**config.mk**
```make
export PLATFORM = asap7
export DESIGN_NAME = priority_arbiter
export DESIGN_NICKNAME = d
export VERILOG_FILES = /design/src/rtl/priority_arbiter.sv
export SDC_FILE = /design/constraint.sdc
export NUM_CORES = 1
export LEC_CHECK = 0
export ABC_AREA = 0
export BUFFER_PORTS_ARGS = -buffer_cell BUFx2_ASAP7_75t_R
export CAP_MARGIN = 20
export CORE_ASPECT_RATIO = 1.1
export CORE_UTILIZATION = 44
export CORNER = BC
export DETAILED_ROUTE_END_ITERATION = 7
export GPL_ROUTABILITY_DRIVEN = 1
export HOLD_SLACK_MARGIN = 3.0
export PLACE_DENSITY = 0.76
export SLEW_MARGIN = 25
export SYNTH_ARGS = -nofsm -noshare
export SYNTH_HDL_FRONTEND = slang
export SYNTH_SLANG_ARGS = --single-unit
```
**constraint.sdc**
```tcl
# times in ps, capacitances in fF
create_clock -name clk -period 470 [get_ports clk]
set_input_delay 23.5 -clock clk [delete_from_list [all_inputs] [get_ports clk]]
set_output_delay 23.5 -clock clk [all_outputs]
set_load 5 [all_outputs]
```
**src/rtl/priority_arbiter.sv**
```systemverilog
// priority_arbiter: single-owner arbiter over WIDTH request channels.
// Fixed-priority (lowest index wins) or round-robin selection, with an
// optional hold limit that revokes a grant after MAX_HOLD cycles.
// The owner-done input is named release_grant because "release" is a
// reserved word in SystemVerilog.
//
// state | meaning
// ------+---------------------------------------------------------------
// IDLE  | no owner; grants=0; arbitrates when enable=1 and eligible != 0
// HOLD  | one channel owns the grant; ends on release, request drop, or
//       | hold-limit expiry; always returns through IDLE (dead cycle)
module priority_arbiter #(
  parameter int WIDTH    = 8,
  parameter int IDX_W    = 3,
  parameter int MAX_HOLD = 255,
  parameter int CNT_W    = 8
) (
  input  logic             clk,
  input  logic             rst,
  input  logic             enable,
  input  logic             mode_rr,
  input  logic [WIDTH-1:0] mask,
  input  logic [WIDTH-1:0] requests,
  input  logic             release_grant,
  output logic [WIDTH-1:0] grants,
  output logic [IDX_W-1:0] grant_idx,
  output logic             granted,
  output logic             timeout
);

  typedef enum logic {IDLE, HOLD} state_t;

  localparam bit             HOLD_LIMITED = (MAX_HOLD != 0);
  localparam logic [CNT_W-1:0] HOLD_LAST  = CNT_W'(MAX_HOLD - 1);
  localparam logic [CNT_W-1:0] CNT_MAX    = {CNT_W{1'b1}};
  localparam logic [IDX_W-1:0] PTR_RESET  = IDX_W'(WIDTH - 1);

  state_t           state_q, state_d;
  logic [WIDTH-1:0] grants_d;
  logic [IDX_W-1:0] idx_d;
  logic [IDX_W-1:0] ptr_q, ptr_d;
  logic [CNT_W-1:0] cnt_q, cnt_d;
  logic             timeout_d;

  logic [WIDTH-1:0] eligible;
  logic [IDX_W-1:0] fix_idx, rr_idx, win_idx;
  logic             expire;

  assign eligible = requests & ~mask;
  assign granted  = |(grants & requests);
  assign win_idx  = mode_rr ? rr_idx : fix_idx;
  assign expire   = HOLD_LIMITED && (cnt_q == HOLD_LAST);

  // Fixed priority: scan downward so the lowest eligible index is kept last.
  always_comb begin
    fix_idx = '0;
    for (int i = WIDTH - 1; i >= 0; i--) begin
      if (eligible[i]) fix_idx = IDX_W'(i);
    end
  end

  // Round-robin: offsets WIDTH..1 above the pointer, smallest offset kept,
  // so the pointer's own channel (offset WIDTH) is the last resort.
  always_comb begin
    rr_idx = '0;
    for (int i = WIDTH; i >= 1; i--) begin
      int c;
      c = int'(ptr_q) + i;
      if (c >= WIDTH) c = c - WIDTH;
      if (eligible[c]) rr_idx = IDX_W'(c);
    end
  end

  // Next-state and registered-output values.
  always_comb begin
    state_d   = state_q;
    grants_d  = grants;
    idx_d     = grant_idx;
    ptr_d     = ptr_q;
    cnt_d     = cnt_q;
    timeout_d = 1'b0;
    case (state_q)
      IDLE: begin
        if (enable && (eligible != '0)) begin
          state_d           = HOLD;
          grants_d          = '0;
          grants_d[win_idx] = 1'b1;
          idx_d             = win_idx;
          ptr_d             = win_idx;
          cnt_d             = '0;
        end
      end
      HOLD: begin
        if (cnt_q != CNT_MAX) cnt_d = cnt_q + 1'b1;
        if (release_grant || !granted || expire) begin
          state_d   = IDLE;
          grants_d  = '0;
          idx_d     = '0;
          cnt_d     = '0;
          // Revocation is only reported when the limit alone ended the grant.
          timeout_d = expire && !release_grant && granted;
        end
      end
      default: begin
        state_d  = IDLE;
        grants_d = '0;
        idx_d    = '0;
        cnt_d    = '0;
      end
    endcase
  end

  // State and output registers; reset overrides every other input.
  always_ff @(posedge clk) begin
    if (rst) begin
      state_q   <= IDLE;
      grants    <= '0;
      grant_idx <= '0;
      ptr_q     <= PTR_RESET;
      cnt_q     <= '0;
      timeout   <= 1'b0;
    end else begin
      state_q   <= state_d;
      grants    <= grants_d;
      grant_idx <= idx_d;
      ptr_q     <= ptr_d;
      cnt_q     <= cnt_d;
      timeout   <= timeout_d;
    end
  end

endmodule

```
Yosys cells after proc, flatten, opt, wreduce, memory -nomap -nowiden
Index checks and enable logic that the tools add are counted.
- add/subtract/negate cells: 17
- magnitude comparators: 18
- eq/ne operators: 5
- mux-type cells: 64
- bitwise logic cells: 5
- reduce and logical (&&, ||, !) cells: 14
- operator list (kind ; count):
    $lt A32 B5 Y1 const B ; 8
    $mux W32 ; 8
    $mux W3 ; 19
    $mux W8 ; 5
    $sub A4 B4 Y5 const B ; 7
    $pmux W8 S2 ; 2
    $ge A4 B4 Y1 const B ; 7
    $bmux W1 S3 ; 8
    $mux W1 ; 19
    $add A3 B3 Y4 const B ; 4
    $and A8 B8 Y8 ; 2
    $add A3 B2 Y4 const B ; 2
    $add A8 B1 Y8 const B ; 1
    $eq A8 B8 Y1 const B ; 1
    $ne A8 B8 Y1 const B ; 1
    $not A8 Y8 ; 1
    $reduce_bool A8 Y1 ; 1
    $reduce_or A8 Y1 ; 1
    $pmux W3 S2 ; 1
    $reduce_and A2 Y1 ; 3
    $sub A5 B4 Y6 const B ; 1
    $add A3 B4 Y5 const B ; 1
    $ge A5 B4 Y1 const B ; 1
    $add A3 B1 Y4 const B ; 1
    12 further kinds ; 18
- bits in registers: 24
- input port bits: 21
- word-level logic and storage cells: 129

Longest topological paths before layout
Gate-level depths: netlist of run 1.
- word-level depth: 21
- mapped depth: 10
- depth with buffers taken out: 9

Worst setup path after synthesis of run 1
No wires, ideal clock.
- path type: register -> register
- from: register ptr_q[0]
- to: register grants[3]
- setup time: 15.4 ps
- arrival time: 251.2 ps
- required time: 454.6 ps
- setup slack: 203.4 ps
- cell stages (with the launch flop): 10
- path buffers: 0
- clock period less this slack: 266.6 ps
- cells stage by stage: DFFHQNx1 NOR2x1 AND3x1 OR4x1 OA21x2 OR3x1 OAI21x1 AND3x1 OA211x2 AO32x1
- longest elaborated chain between the ends: 21
- elaborated cells between the ends (all ways): 72
- classes of those cells: 16 x add/sub; 10 x order compare; 45 x mux; 1 x reduce/logical
- RTL lines (what ; line ; text):
    start, declared ; 41 ; logic [IDX_W-1:0] ptr_q, ptr_d;
    start signal, assigned ; 126 ; ptr_q <= ptr_d;
    $add A3 B4 Y5 ; 68 ; c = int'(ptr_q) + i;
    $sub A5 B4 Y6 or $ge A5 B4 Y1 (tied branches) ; 69 ; if (c >= WIDTH) c = c - WIDTH;
    $mux W32 ; 69 ;
    $bmux W1 S3 ; 70 ; if (eligible[c]) rr_idx = IDX_W'(c);
    $mux W1 (implied by the code) (2 in series) ; 70 ;
    $mux W3 (7 in series) ; 70 ;
    $mux W3 * ; 70 ;
    $mux W3 * ; 51 ; assign win_idx = mode_rr ? rr_idx : fix_idx;
    $lt A3 B4 Y1 (implied by the code) or $ge A3 B1 Y1 (tied branches) ; 87 ; grants_d[win_idx] = 1'b1;
    $logic_and A1 B1 Y1 (implied by the code) ; 87 ;
    $mux W1 (implied by the code) ; 87 ;
    $demux W1 S3 * ; 87 ;
    $mux W8 * ; 84 ; if (enable && (eligible != '0)) begin
    $pmux W8 S2 * ; 82 ; case (state_q)
    end signal, assigned ; 124 ; grants <= grants_d;
    end, declared ; 25 ; output logic [WIDTH-1:0] grants,
Every way passes the cells marked *; elsewhere a longest branch is shown, timed or not. The select of a mux whose other input is x is not followed.
A chain may end at the register's enable or synchronous reset.

Final worst setup path of run 1
- from: register ptr_q[0]
- to: register grants[5]
Same word-level chain as after synthesis.

==> results of run 1 <==
[sequential cells by signal (all words and copies together), names as in the netlist]
name and flops:
ptr_q 3, grant_idx 3, grants 8, state_q 1
timeout 1, cnt_q 8
[cell usage in the layout (no fill, tap or decap), drive strengths merged, types with 4 or more instances in the layout]
cell type and n:
OR4 7, AND2 20, AO33 5, OA211 7, OR3 21, AND3 22
AO22 7, INV 43, NOR3 5, AO32 10, DFFHQN 24, OAI21 6
AO21 8, NOR2 15, XNOR2 4, NAND2 15, AOI22 5, AND4 10
AOI21 6, OA21 13, BUF 37, OR2 5
[critical path, delay by kind of cell (launching register included)]
kind / cells / cell delay (ps)
compound gates: 4 / 83
flops: 1 / 94
simple gates: 5 / 155
[cell usage after synthesis (2+ instances only)]
library cell and n:
XNOR2x1 2, DFFHQNx1 24, BUFx3 2, AO32x1 10
AO211x2 3, OR4x1 7, AOI22x1 5, OR2x2 5
AOI21x1 6, AO22x1 7, OR5x1 3, OAI21x1 6
AO21x1 7, NAND2x1 15, AO33x2 5, NOR2x1 15
XNOR2x2 2, AO221x1 3, NOR3x1 5, OA211x2 7
AOI211x1 2, OA222x2 2, BUFx2 4, OR3x1 20
BUFx6f 2, AND4x1 10, OA21x2 13, INVx1 40
AND3x1 22, AND2x2 19
[layout make-up]
cell class,instances,share of cell area
multi-input cells,208,0.625
flip-flops and latches,24,0.194
clock inverters,1,0.00203
well taps,64,0.0518
repair buffers,34,0.0689
inverters,42,0.0522
clock buffers,3,0.00608
[through the flow]
stage	instances	power, W	area [um2]	worst slack (ps)
finish	376	0.000341	36.0	127
floorplan	282	0.000281	32.1	203
detailed placement	371	0.000306	35.6	129
CTS	376	0.000339	36.0	132
global placement	371	0.000306	35.6	130
global route	376	0.000350	36.0	119
[cell families after synthesis]
group / after synthesis / share of synthesized area
AOI/OAI and AO/OA: 81 / 0.320
xor gates and xnor gates: 4 / 0.0209
buffers and inverters: 50 / 0.0822
DFF: 24 / 0.218
and+or+nand+nor: 123 / 0.359
[layer usage]
metal / wire length, um / share of wire
M4: 100 / 0.13
M2: 261 / 0.35
M3: 338 / 0.45
M5: 44 / 0.059
M6: 0 / 0
M7: 0 / 0
[power by group]
part           total (W)  internal, W  leakage [nW]  switching [W]
logic           0.000208    0.0000937          18.2       0.000114
registers      0.0000981    0.0000869          3.85      0.0000112
clock network  0.0000347    0.0000100         0.179      0.0000247
[worst max-delay path by stage]
stage / to / cells after the start / start / slack [ps]
after global routing: grants[4] / 9 / ptr_q[0] / 119
after floorplan: grants[3] / 9 / ptr_q[0] / 203
after global placement: grants[3] / 9 / ptr_q[0] / 130
after detailed placement: grants[1] / 9 / ptr_q[0] / 129
final: grants[5] / 9 / ptr_q[0] / 127
after CTS: grants[4] / 9 / ptr_q[0] / 132
==> impl_metrics.tcl, run 1 <==
set metrics [dict create \
    busiest_layer "M2" \
    required_ps 501 \
    cts_tree "built" \
    place_congestion 0.605 \
    finalSetupViolations 0 \
    avgSynthCellArea_um2 0.114 \
    fin_setup_tns_ps 0 \
    holdWs_ps 9.78 \
    synth_top_cell_by_area "DFFHQNx1" \
    slowest_delay_ps 94 \
    vias 2847 \
    clock_latency_ps 38 \
    synth_seq_cells 24 \
    crit_top_cell "AND3x1" \
    yosysTopAreaCellShare 0.218 \
    grt_pass1_vias 2574 \
    cts_resized 0 \
    fin_crit_sh 0.730 \
    yosysSeqAreaShare 0.218 \
    clkSinkCount 24 \
    cts_setup_buffers 0 \
    critPathMaxFanout 22 \
    grtUsagem4 0.0217 \
    post-route-util 0.514 \
    io_pins 34 \
    numCtsBuffers 3 \
    ys_warn_count 1 \
    crit_chain "NOR2x1 -> AND3x1 -> OR4x1 -> OA21x2 -> OR3x1 -> OAI21x1 -> AND3x1 -> OA211x2 -> AO32x1" \
    hold_path_class "in2reg" \
    finalMaxSlewViolations 0 \
    rsz0062_at_grt "no" \
    hold_viol 0 \
    crit_type "reg2reg" \
    ant_nets 0 \
    grt_pass1_wl_um 1180 \
    wl_um 744 \
    nFillCells 368 \
    status "finished, final reports clean" \
    area_growth_pct 12.1 \
    drive_above_1_share 0.324 \
    grt_use_total 0.0816 \
    min_to "cnt_q[0]" \
    dieArea_um2 111 \
    syn_inst 282 \
    hold_path_depth 3 \
    clock.fmax_mhz 2910 \
    regArea_um2 7.00 \
    use_m3 0.147 \
    p_per_area_nw_per_um2 9470 \
    relSlewSlack 0.598 \
    use_m2 0.193 \
    start_util 0.459 \
    dp_hpwl_um 599 \
    cts.clk_slew.worst_paths_ps 32 \
    min-delay-start "rst" \
    h-tree-depth 1 \
    crit_arrival_ps 374 \
    fin_skew_ps 3.68 \
    via_per_inst 7.57 \
    worst_ir_drop_vdd_v 0.00212 \
    tightest_slew_ps 129 \
    dieHeight_um 11.0 \
    nets 334 \
    r2r_slack_ps 127 \
    cts_root_buffer "BUFx2" \
    diodes 0 \
    power_leakage_nw 22.2 \
    cp_slowest_cell "DFFHQNx1" \
    crit_path_start_kind "flop" \
    timing.rr.end "grants[5]" \
    reg2regPathDepth 9 \
    drt_drc_violations_left 0 \
    synthFlopType "DFFHQNx1" \
    ctsLongestPathBuffers 2 \
    port-buffer-count 33 \
    worstSetupEndpointType "flop" \
    yosysUniqueCellTypes 39 \
    synth_top_cells_by_area "DFFHQNx1 (22%), AND3x1 (6.0%), INVx1 (5.4%)" \
    syn-num-nets 303 \
    grt_overflow_total 0 \
    maxCapViolations 0 \
    grt_max_degree 23 \
    fin_crit_ps 343 \
    initialDrtViolationCount 67 \
    multiInputGateArea_um2 22.5 \
    hold_buffers 1 \
    wl_per_cell_um 1.98 \
    syn_area_um2 32.1 \
    core-area_um2 70.0 \
    first_pass_iters 4 \
    r2r_start "ptr_q[0]" \
    die_w_um 10.1 \
    fp-row-count 32 \
    synthArstFlopShare 0 \
]
Note: power is estimated with default switching activity, not from simulation.
==> run 2: changes to the inputs <==
--- a/config.mk
+++ b/config.mk
@@ -5,7 +5,7 @@
 export SDC_FILE = /design/constraint.sdc
 export NUM_CORES = 1
 export LEC_CHECK = 0
-export ABC_AREA = 0
+export ABC_AREA = 1
 export BUFFER_PORTS_ARGS = -buffer_cell BUFx2_ASAP7_75t_R
 export CAP_MARGIN = 20
 export CORE_ASPECT_RATIO = 1.1
==> constraint.sdc (replaced) <==
# times in ps, capacitances in fF
create_clock -name clk -period 320 [get_ports clk]
set_input_delay 16 -clock clk [delete_from_list [all_inputs] [get_ports clk]]
set_output_delay 16 -clock clk [all_outputs]
set_load 5 [all_outputs]
==> run 2 against run 1 <==
Setup slack lost 100 ps. Final cell count grew 18%. First-iteration DRC count shrank 36%. Clock skew grew 1.6 ps. Critical path type unchanged. Highest routed layer unchanged.
==> impl_metrics.tcl, run 2 <==
set metrics [dict create \
    use_m3 0.156 \
    dp_hpwl_um 611 \
    fin_crit_sh 0.921 \
    wl_per_cell_um 1.60 \
    synth_top_cells_by_area "DFFHQNx1 (19%), OAI21x1 (14%), AOI21x1 (12%)" \
    busiest_layer "M2" \
    finalMaxSlewViolations 0 \
    io_pins 34 \
    synthMostInstantiatedCell "INVx1" \
    ys_warn_count 1 \
    hold_buffers 3 \
    start_util 0.460 \
    dieArea_um2 123 \
    hold_path_depth 4 \
    fin_setup_tns_ps 0 \
    crit_arrival_ps 322 \
    yosysTopAreaCellShare 0.193 \
    core-area_um2 78.8 \
    largestRegisters "cnt_q: 8 flops, grants: 8 flops" \
    syn_inst 337 \
    status "finished, final reports clean" \
    p_per_area_nw_per_um2 14400 \
    drt_drc_violations_left 0 \
    nets 397 \
    first_pass_iters 3 \
    ant_nets 0 \
    cts_tree "built" \
    holdWs_ps 4.37 \
    fin_skew_ps 5.27 \
    multiInputGateArea_um2 24.5 \
    grt_pass1_wl_um 1200 \
    synthTopCellsByCount "INVx1 (70), OAI21x1 (43), AOI21x1 (36)" \
    grtUsagem4 0.0161 \
    vias 2796 \
    avgSynthCellArea_um2 0.108 \
    use_m2 0.166 \
    via_per_inst 6.31 \
    synth_seq_cells 24 \
    dieHeight_um 11.5 \
    syn_area_um2 36.3 \
    fin_crit_ps 295 \
    drive_above_1_share 0.240 \
    synth_top_cell_by_area "DFFHQNx1" \
    die_w_um 10.7 \
    grt_max_degree 15 \
    dp.cells 436 \
    rsz0062_at_grt "no" \
    clkSinkCount 24 \
    clock_latency_ps 39 \
    ctsLongestPathBuffers 2 \
    synthArstFlopShare 0 \
    required_ps 347 \
    most-common-layout-cells "INVx1 (70), OAI21x1 (43), BUFx2 (39)" \
    clock.fmax_mhz 3390 \
    fp-row-count 34 \
    diodes 0 \
    critPathMaxFanout 10 \
    wl_um 710 \
    grt_use_total 0.0739 \
    grt_pass1_vias 2647 \
    grt_overflow_total 0 \
    mostFrequentLayoutCell "INVx1" \
    power_leakage_nw 23.8 \
    hold_viol 0 \
    placed_area_um2 39.9 \
    h-tree-depth 1 \
    numCtsBuffers 3 \
    cts_root_buffer "BUFx2" \
    nFillCells 415 \
    syn-num-nets 358 \
    fin_area_um2 40.4 \
    yosysSeqAreaShare 0.193 \
    cts_resized 0 \
    crit_path_start_kind "flop" \
    worst_ir_drop_vdd_v 0.00331 \
    tightest_slew_ps 81.0 \
    initialDrtViolationCount 43 \
    port-buffer-count 33 \
    regArea_um2 7.00 \
    crit_type "reg2reg" \
    finalSetupViolations 0 \
    place_congestion 0.598 \
    reg2regPathDepth 12 \
    yosysUniqueCellTypes 33 \
    synthFlopType "DFFHQNx1" \
    relSlewSlack 0.747 \
    final_cells 443 \
    cts_setup_buffers 0 \
    maxCapViolations 0 \
    area_growth_pct 11.5 \
    hold_path_class "in2reg" \
    cts.clk_slew.worst_paths_ps 35 \
    worstSetupEndpointType "flop" \
]
==> run 2: changes by cell type after synthesis, sizes merged, moves of 14 or more <==
cell,before,now
AO21,8,24
AOI21,6,36
INV,42,78
NAND2,15,32
NAND3,0,14
OAI21,6,43
OR3,21,1
==> run 2: worst paths after layout <==
kind	startpoint	end	slack, ps
max reg2reg	ptr_q[1]	grants[3]	25
min	rst	grant_idx[1]	4
min reg2reg	grant_idx[0]	grant_idx[0]	37
max	ptr_q[1]	grants[3]	25
==> run 2: where the power goes <==
| part | leakage [nW] | switching (W) | internal [W] |
|---|---|---|---|
| clock | 0.179 | 0.0000372 | 0.0000147 |
| combinational | 19.8 | 0.000258 | 0.000139 |
| sequential | 3.86 | 0.00000759 | 0.000125 |
==> run 2: logic make-up after synthesis <==
logic type | count (synthesis) | share of synthesized area
flip-flops | 24 | 0.193
AND/OR/NAND/NOR | 105 | 0.291
XOR/XNOR | 4 | 0.0181
buffers and inverters | 85 | 0.132
AO/OA/AOI/OAI | 119 | 0.366
==> run 2: layout make-up <==
cell class	count	share of cell area
multi-input cells	228	0.606
flip-flops and latches	24	0.173
inverters	78	0.0894
repair buffers	41	0.0757
well taps	68	0.0490
clock buffers	3	0.00541
clock inverters	1	0.00180
==> run 2: through the flow <==
step	power, W	setup WS (ps)	util
5_1_grt	0.000603	16.9	0.513
2_1_floorplan	0.000495	69.5	-
3_5_place_dp	0.000533	33.4	0.507
3_3_place_gp	0.000530	34.4	0.507
6_report	0.000582	25.2	0.513
4_1_cts	0.000582	29.3	0.513
==> run 2: layer usage <==
| layer | part of all wire | wire length (um) |
|---|---|---|
| M7 | 0 | 0 |
| M2 | 0.39 | 280 |
| M4 | 0.062 | 44 |
| M5 | 0.030 | 21 |
| M6 | 0 | 0 |
| M3 | 0.51 | 363 |
==> run 2: critical path: stages (launching register included) <==
cell	delay, ps
DFFHQNx1	75
XOR2x2	46
OAI21x1	15
NAND3x1	21
NAND2x1	18
INVx2	11
AOI21x1	10
OAI21x1	10
AOI21x1	10
OA21x2	20
OAI21x1	13
NAND2x2	16
OAI21x1	12
==> run 3: changes to the inputs <==
--- a/config.mk
+++ b/config.mk
@@ -8,7 +8,7 @@
 export ABC_AREA = 1
 export BUFFER_PORTS_ARGS = -buffer_cell BUFx2_ASAP7_75t_R
 export CAP_MARGIN = 20
-export CORE_ASPECT_RATIO = 1.1
+export CORE_ASPECT_RATIO = 0.7
 export CORE_UTILIZATION = 44
 export CORNER = BC
 export DETAILED_ROUTE_END_ITERATION = 7
==> run 3 against run 2 <==
Global-route usage rose by 0.36 points. First-iteration DRC count is 65% higher. Highest routed layer unchanged. Sequential cell count stayed put. Sequential share of layout area up 0.21 points. Critical path type unchanged. Via count is 3.6% higher.
==> impl_metrics.tcl, run 3 (same netlist as run 2, synthesis figures left out) <==
set metrics [dict create \
    status "finished, final reports clean" \
    crit_path_start_kind "flop" \
    die_w_um 12.9 \
    slowest_delay_ps 62 \
    fin_area_um2 40.0 \
    critPathMaxFanout 7 \
    r2r_slack_ps 41 \
    via_per_inst 6.80 \
    cts_setup_buffers 0 \
    cts.clk_slew.worst_paths_ps 19 \
    clock.fmax_mhz 3590 \
    mostFrequentLayoutCell "INVx1" \
    power_leakage_nw 23.8 \
    ant_nets 0 \
    holdWs_ps 5.02 \
    grt_overflow_total 0 \
    most-common-layout-cells "INVx1 (70), OAI21x1 (43), AOI21x1 (36), BUFx2 (36), NAND2x1 (29)" \
    fin_crit_sh 0.871 \
    drt_drc_violations_left 0 \
    maxCapViolations 0 \
    crit_top_cell "OAI21x1" \
    required_ps 352 \
    clock_latency_ps 41 \
    finalSetupViolations 0 \
    fin_setup_tns_ps 0 \
    ctsLongestPathBuffers 2 \
    fin_crit_ps 279 \
    wl_um 759 \
    rsz0062_at_grt "no" \
    p_per_area_nw_per_um2 14900 \
    grt_use_total 0.0774 \
    nets 394 \
    dp_hpwl_um 668 \
    cts_resized 0 \
    grt_pass1_wl_um 1220 \
    place_congestion 0.578 \
    dieArea_um2 123 \
    tightest_slew_ps 65.9 \
    start_util 0.461 \
    clkSinkCount 24 \
    initialDrtViolationCount 71 \
    relSlewSlack 0.794 \
    grt_max_degree 17 \
    first_pass_iters 2 \
    io_pins 34 \
    worstSetupEndpointType "flop" \
    placed_area_um2 39.3 \
    area_growth_pct 10.2 \
    crit_chain "XNOR2x1 -> AO21x2 -> INVx2 -> OAI21x1 -> NAND2x1 -> INVx2 -> AO21x1 -> OAI21x1 -> AOI21x1 -> OAI21x1 -> NAND3x1 -> OAI21x1" \
    hold_path_class "in2reg" \
    finalMaxSlewViolations 0 \
    fp-row-count 27 \
    diodes 0 \
    worst_ir_drop_vdd_v 0.00500 \
    crit_type "reg2reg" \
    vias 2896 \
    grt_pass1_vias 2541 \
    numCtsBuffers 3 \
    cp_slowest_cell "DFFHQNx1" \
    cts_tree "built" \
    cts_root_buffer "BUFx4" \
    crit_arrival_ps 311 \
    fin_skew_ps 2.21 \
    core-area_um2 78.7 \
    drive_above_1_share 0.234 \
    port-buffer-count 33 \
    h-tree-depth 1 \
    wl_per_cell_um 1.78 \
    largestRegisters "cnt_q: 8 flops, grants: 8 flops" \
    hold_viol 0 \
    dieHeight_um 9.60 \
]
run 3: cell type report:
type                            instances  area, um2
Timing Repair Buffer                   38       2.86
Fill cell                             437       38.8
Tap cell                               54       1.57
Sequential cell                        24       7.00
Multi-Input combinational cell        228       24.5
Inverter                               78       3.62
Clock buffer                            4      0.423
run 3: metal layers:
metal | track usage | wire, um | part of all wire | vias to the layer above
M7 | 0 | 0 | 0 | -
M6 | 0 | 0 | 0 | 0
M5 | 0.00908 | 9 | 0.012 | 0
M4 | 0.0321 | 89 | 0.12 | 18
M3 | 0.129 | 312 | 0.41 | 178
M2 | 0.207 | 348 | 0.46 | 1542
M1 | - | - | - | 1158
run 3: final timing paths:
path | start | cells after the start | endpoint
setup / recovery | ptr_q[2] | 12 | grants[6]
hold / removal | rst | 4 | grant_idx[1]
setup reg to reg | ptr_q[2] | 12 | grants[6]
hold reg to reg | grant_idx[0] | 1 | grant_idx[0]
run 3: worst max-delay path, delay by kind of cell (launching register included):
| kind | cells | cell delay (ps) |
|---|---|---|
| AOI/OAI and AO/OA | 7 | 112 |
| DFF | 1 | 62 |
| and+or+nand+nor | 2 | 35 |
| xor gates and xnor gates | 1 | 33 |
| buffers and inverters | 2 | 21 |
run 3: repair_timing:
item / in CTS / in global routing
endpoints found under the hold margin: 3 / 0
hold buffers: 3 / 0
setup endpoints to repair: 0 / 0
run 3: metrics by stage:
stage                     setup slack (ps)  power [W]   util  std cells
after detailed placement              46.0   0.000534  0.499        419
after floorplan                       69.5   0.000495      -        337
after CTS                             45.6   0.000596  0.508        426
final                                 41.2   0.000596  0.508        426
after global routing                  33.0   0.000616  0.508        426
after global placement                46.3   0.000530  0.499        419
run 3: power breakdown:
group | leakage [nW] | internal (W) | total, W | switching [W]
combinational | 19.6 | 0.000137 | 0.000399 | 0.000262
sequential | 3.86 | 0.000125 | 0.000132 | 0.00000688
clock | 0.315 | 0.0000302 | 0.0000653 | 0.0000351
total | 23.8 | 0.000292 | 0.000596 | 0.000304
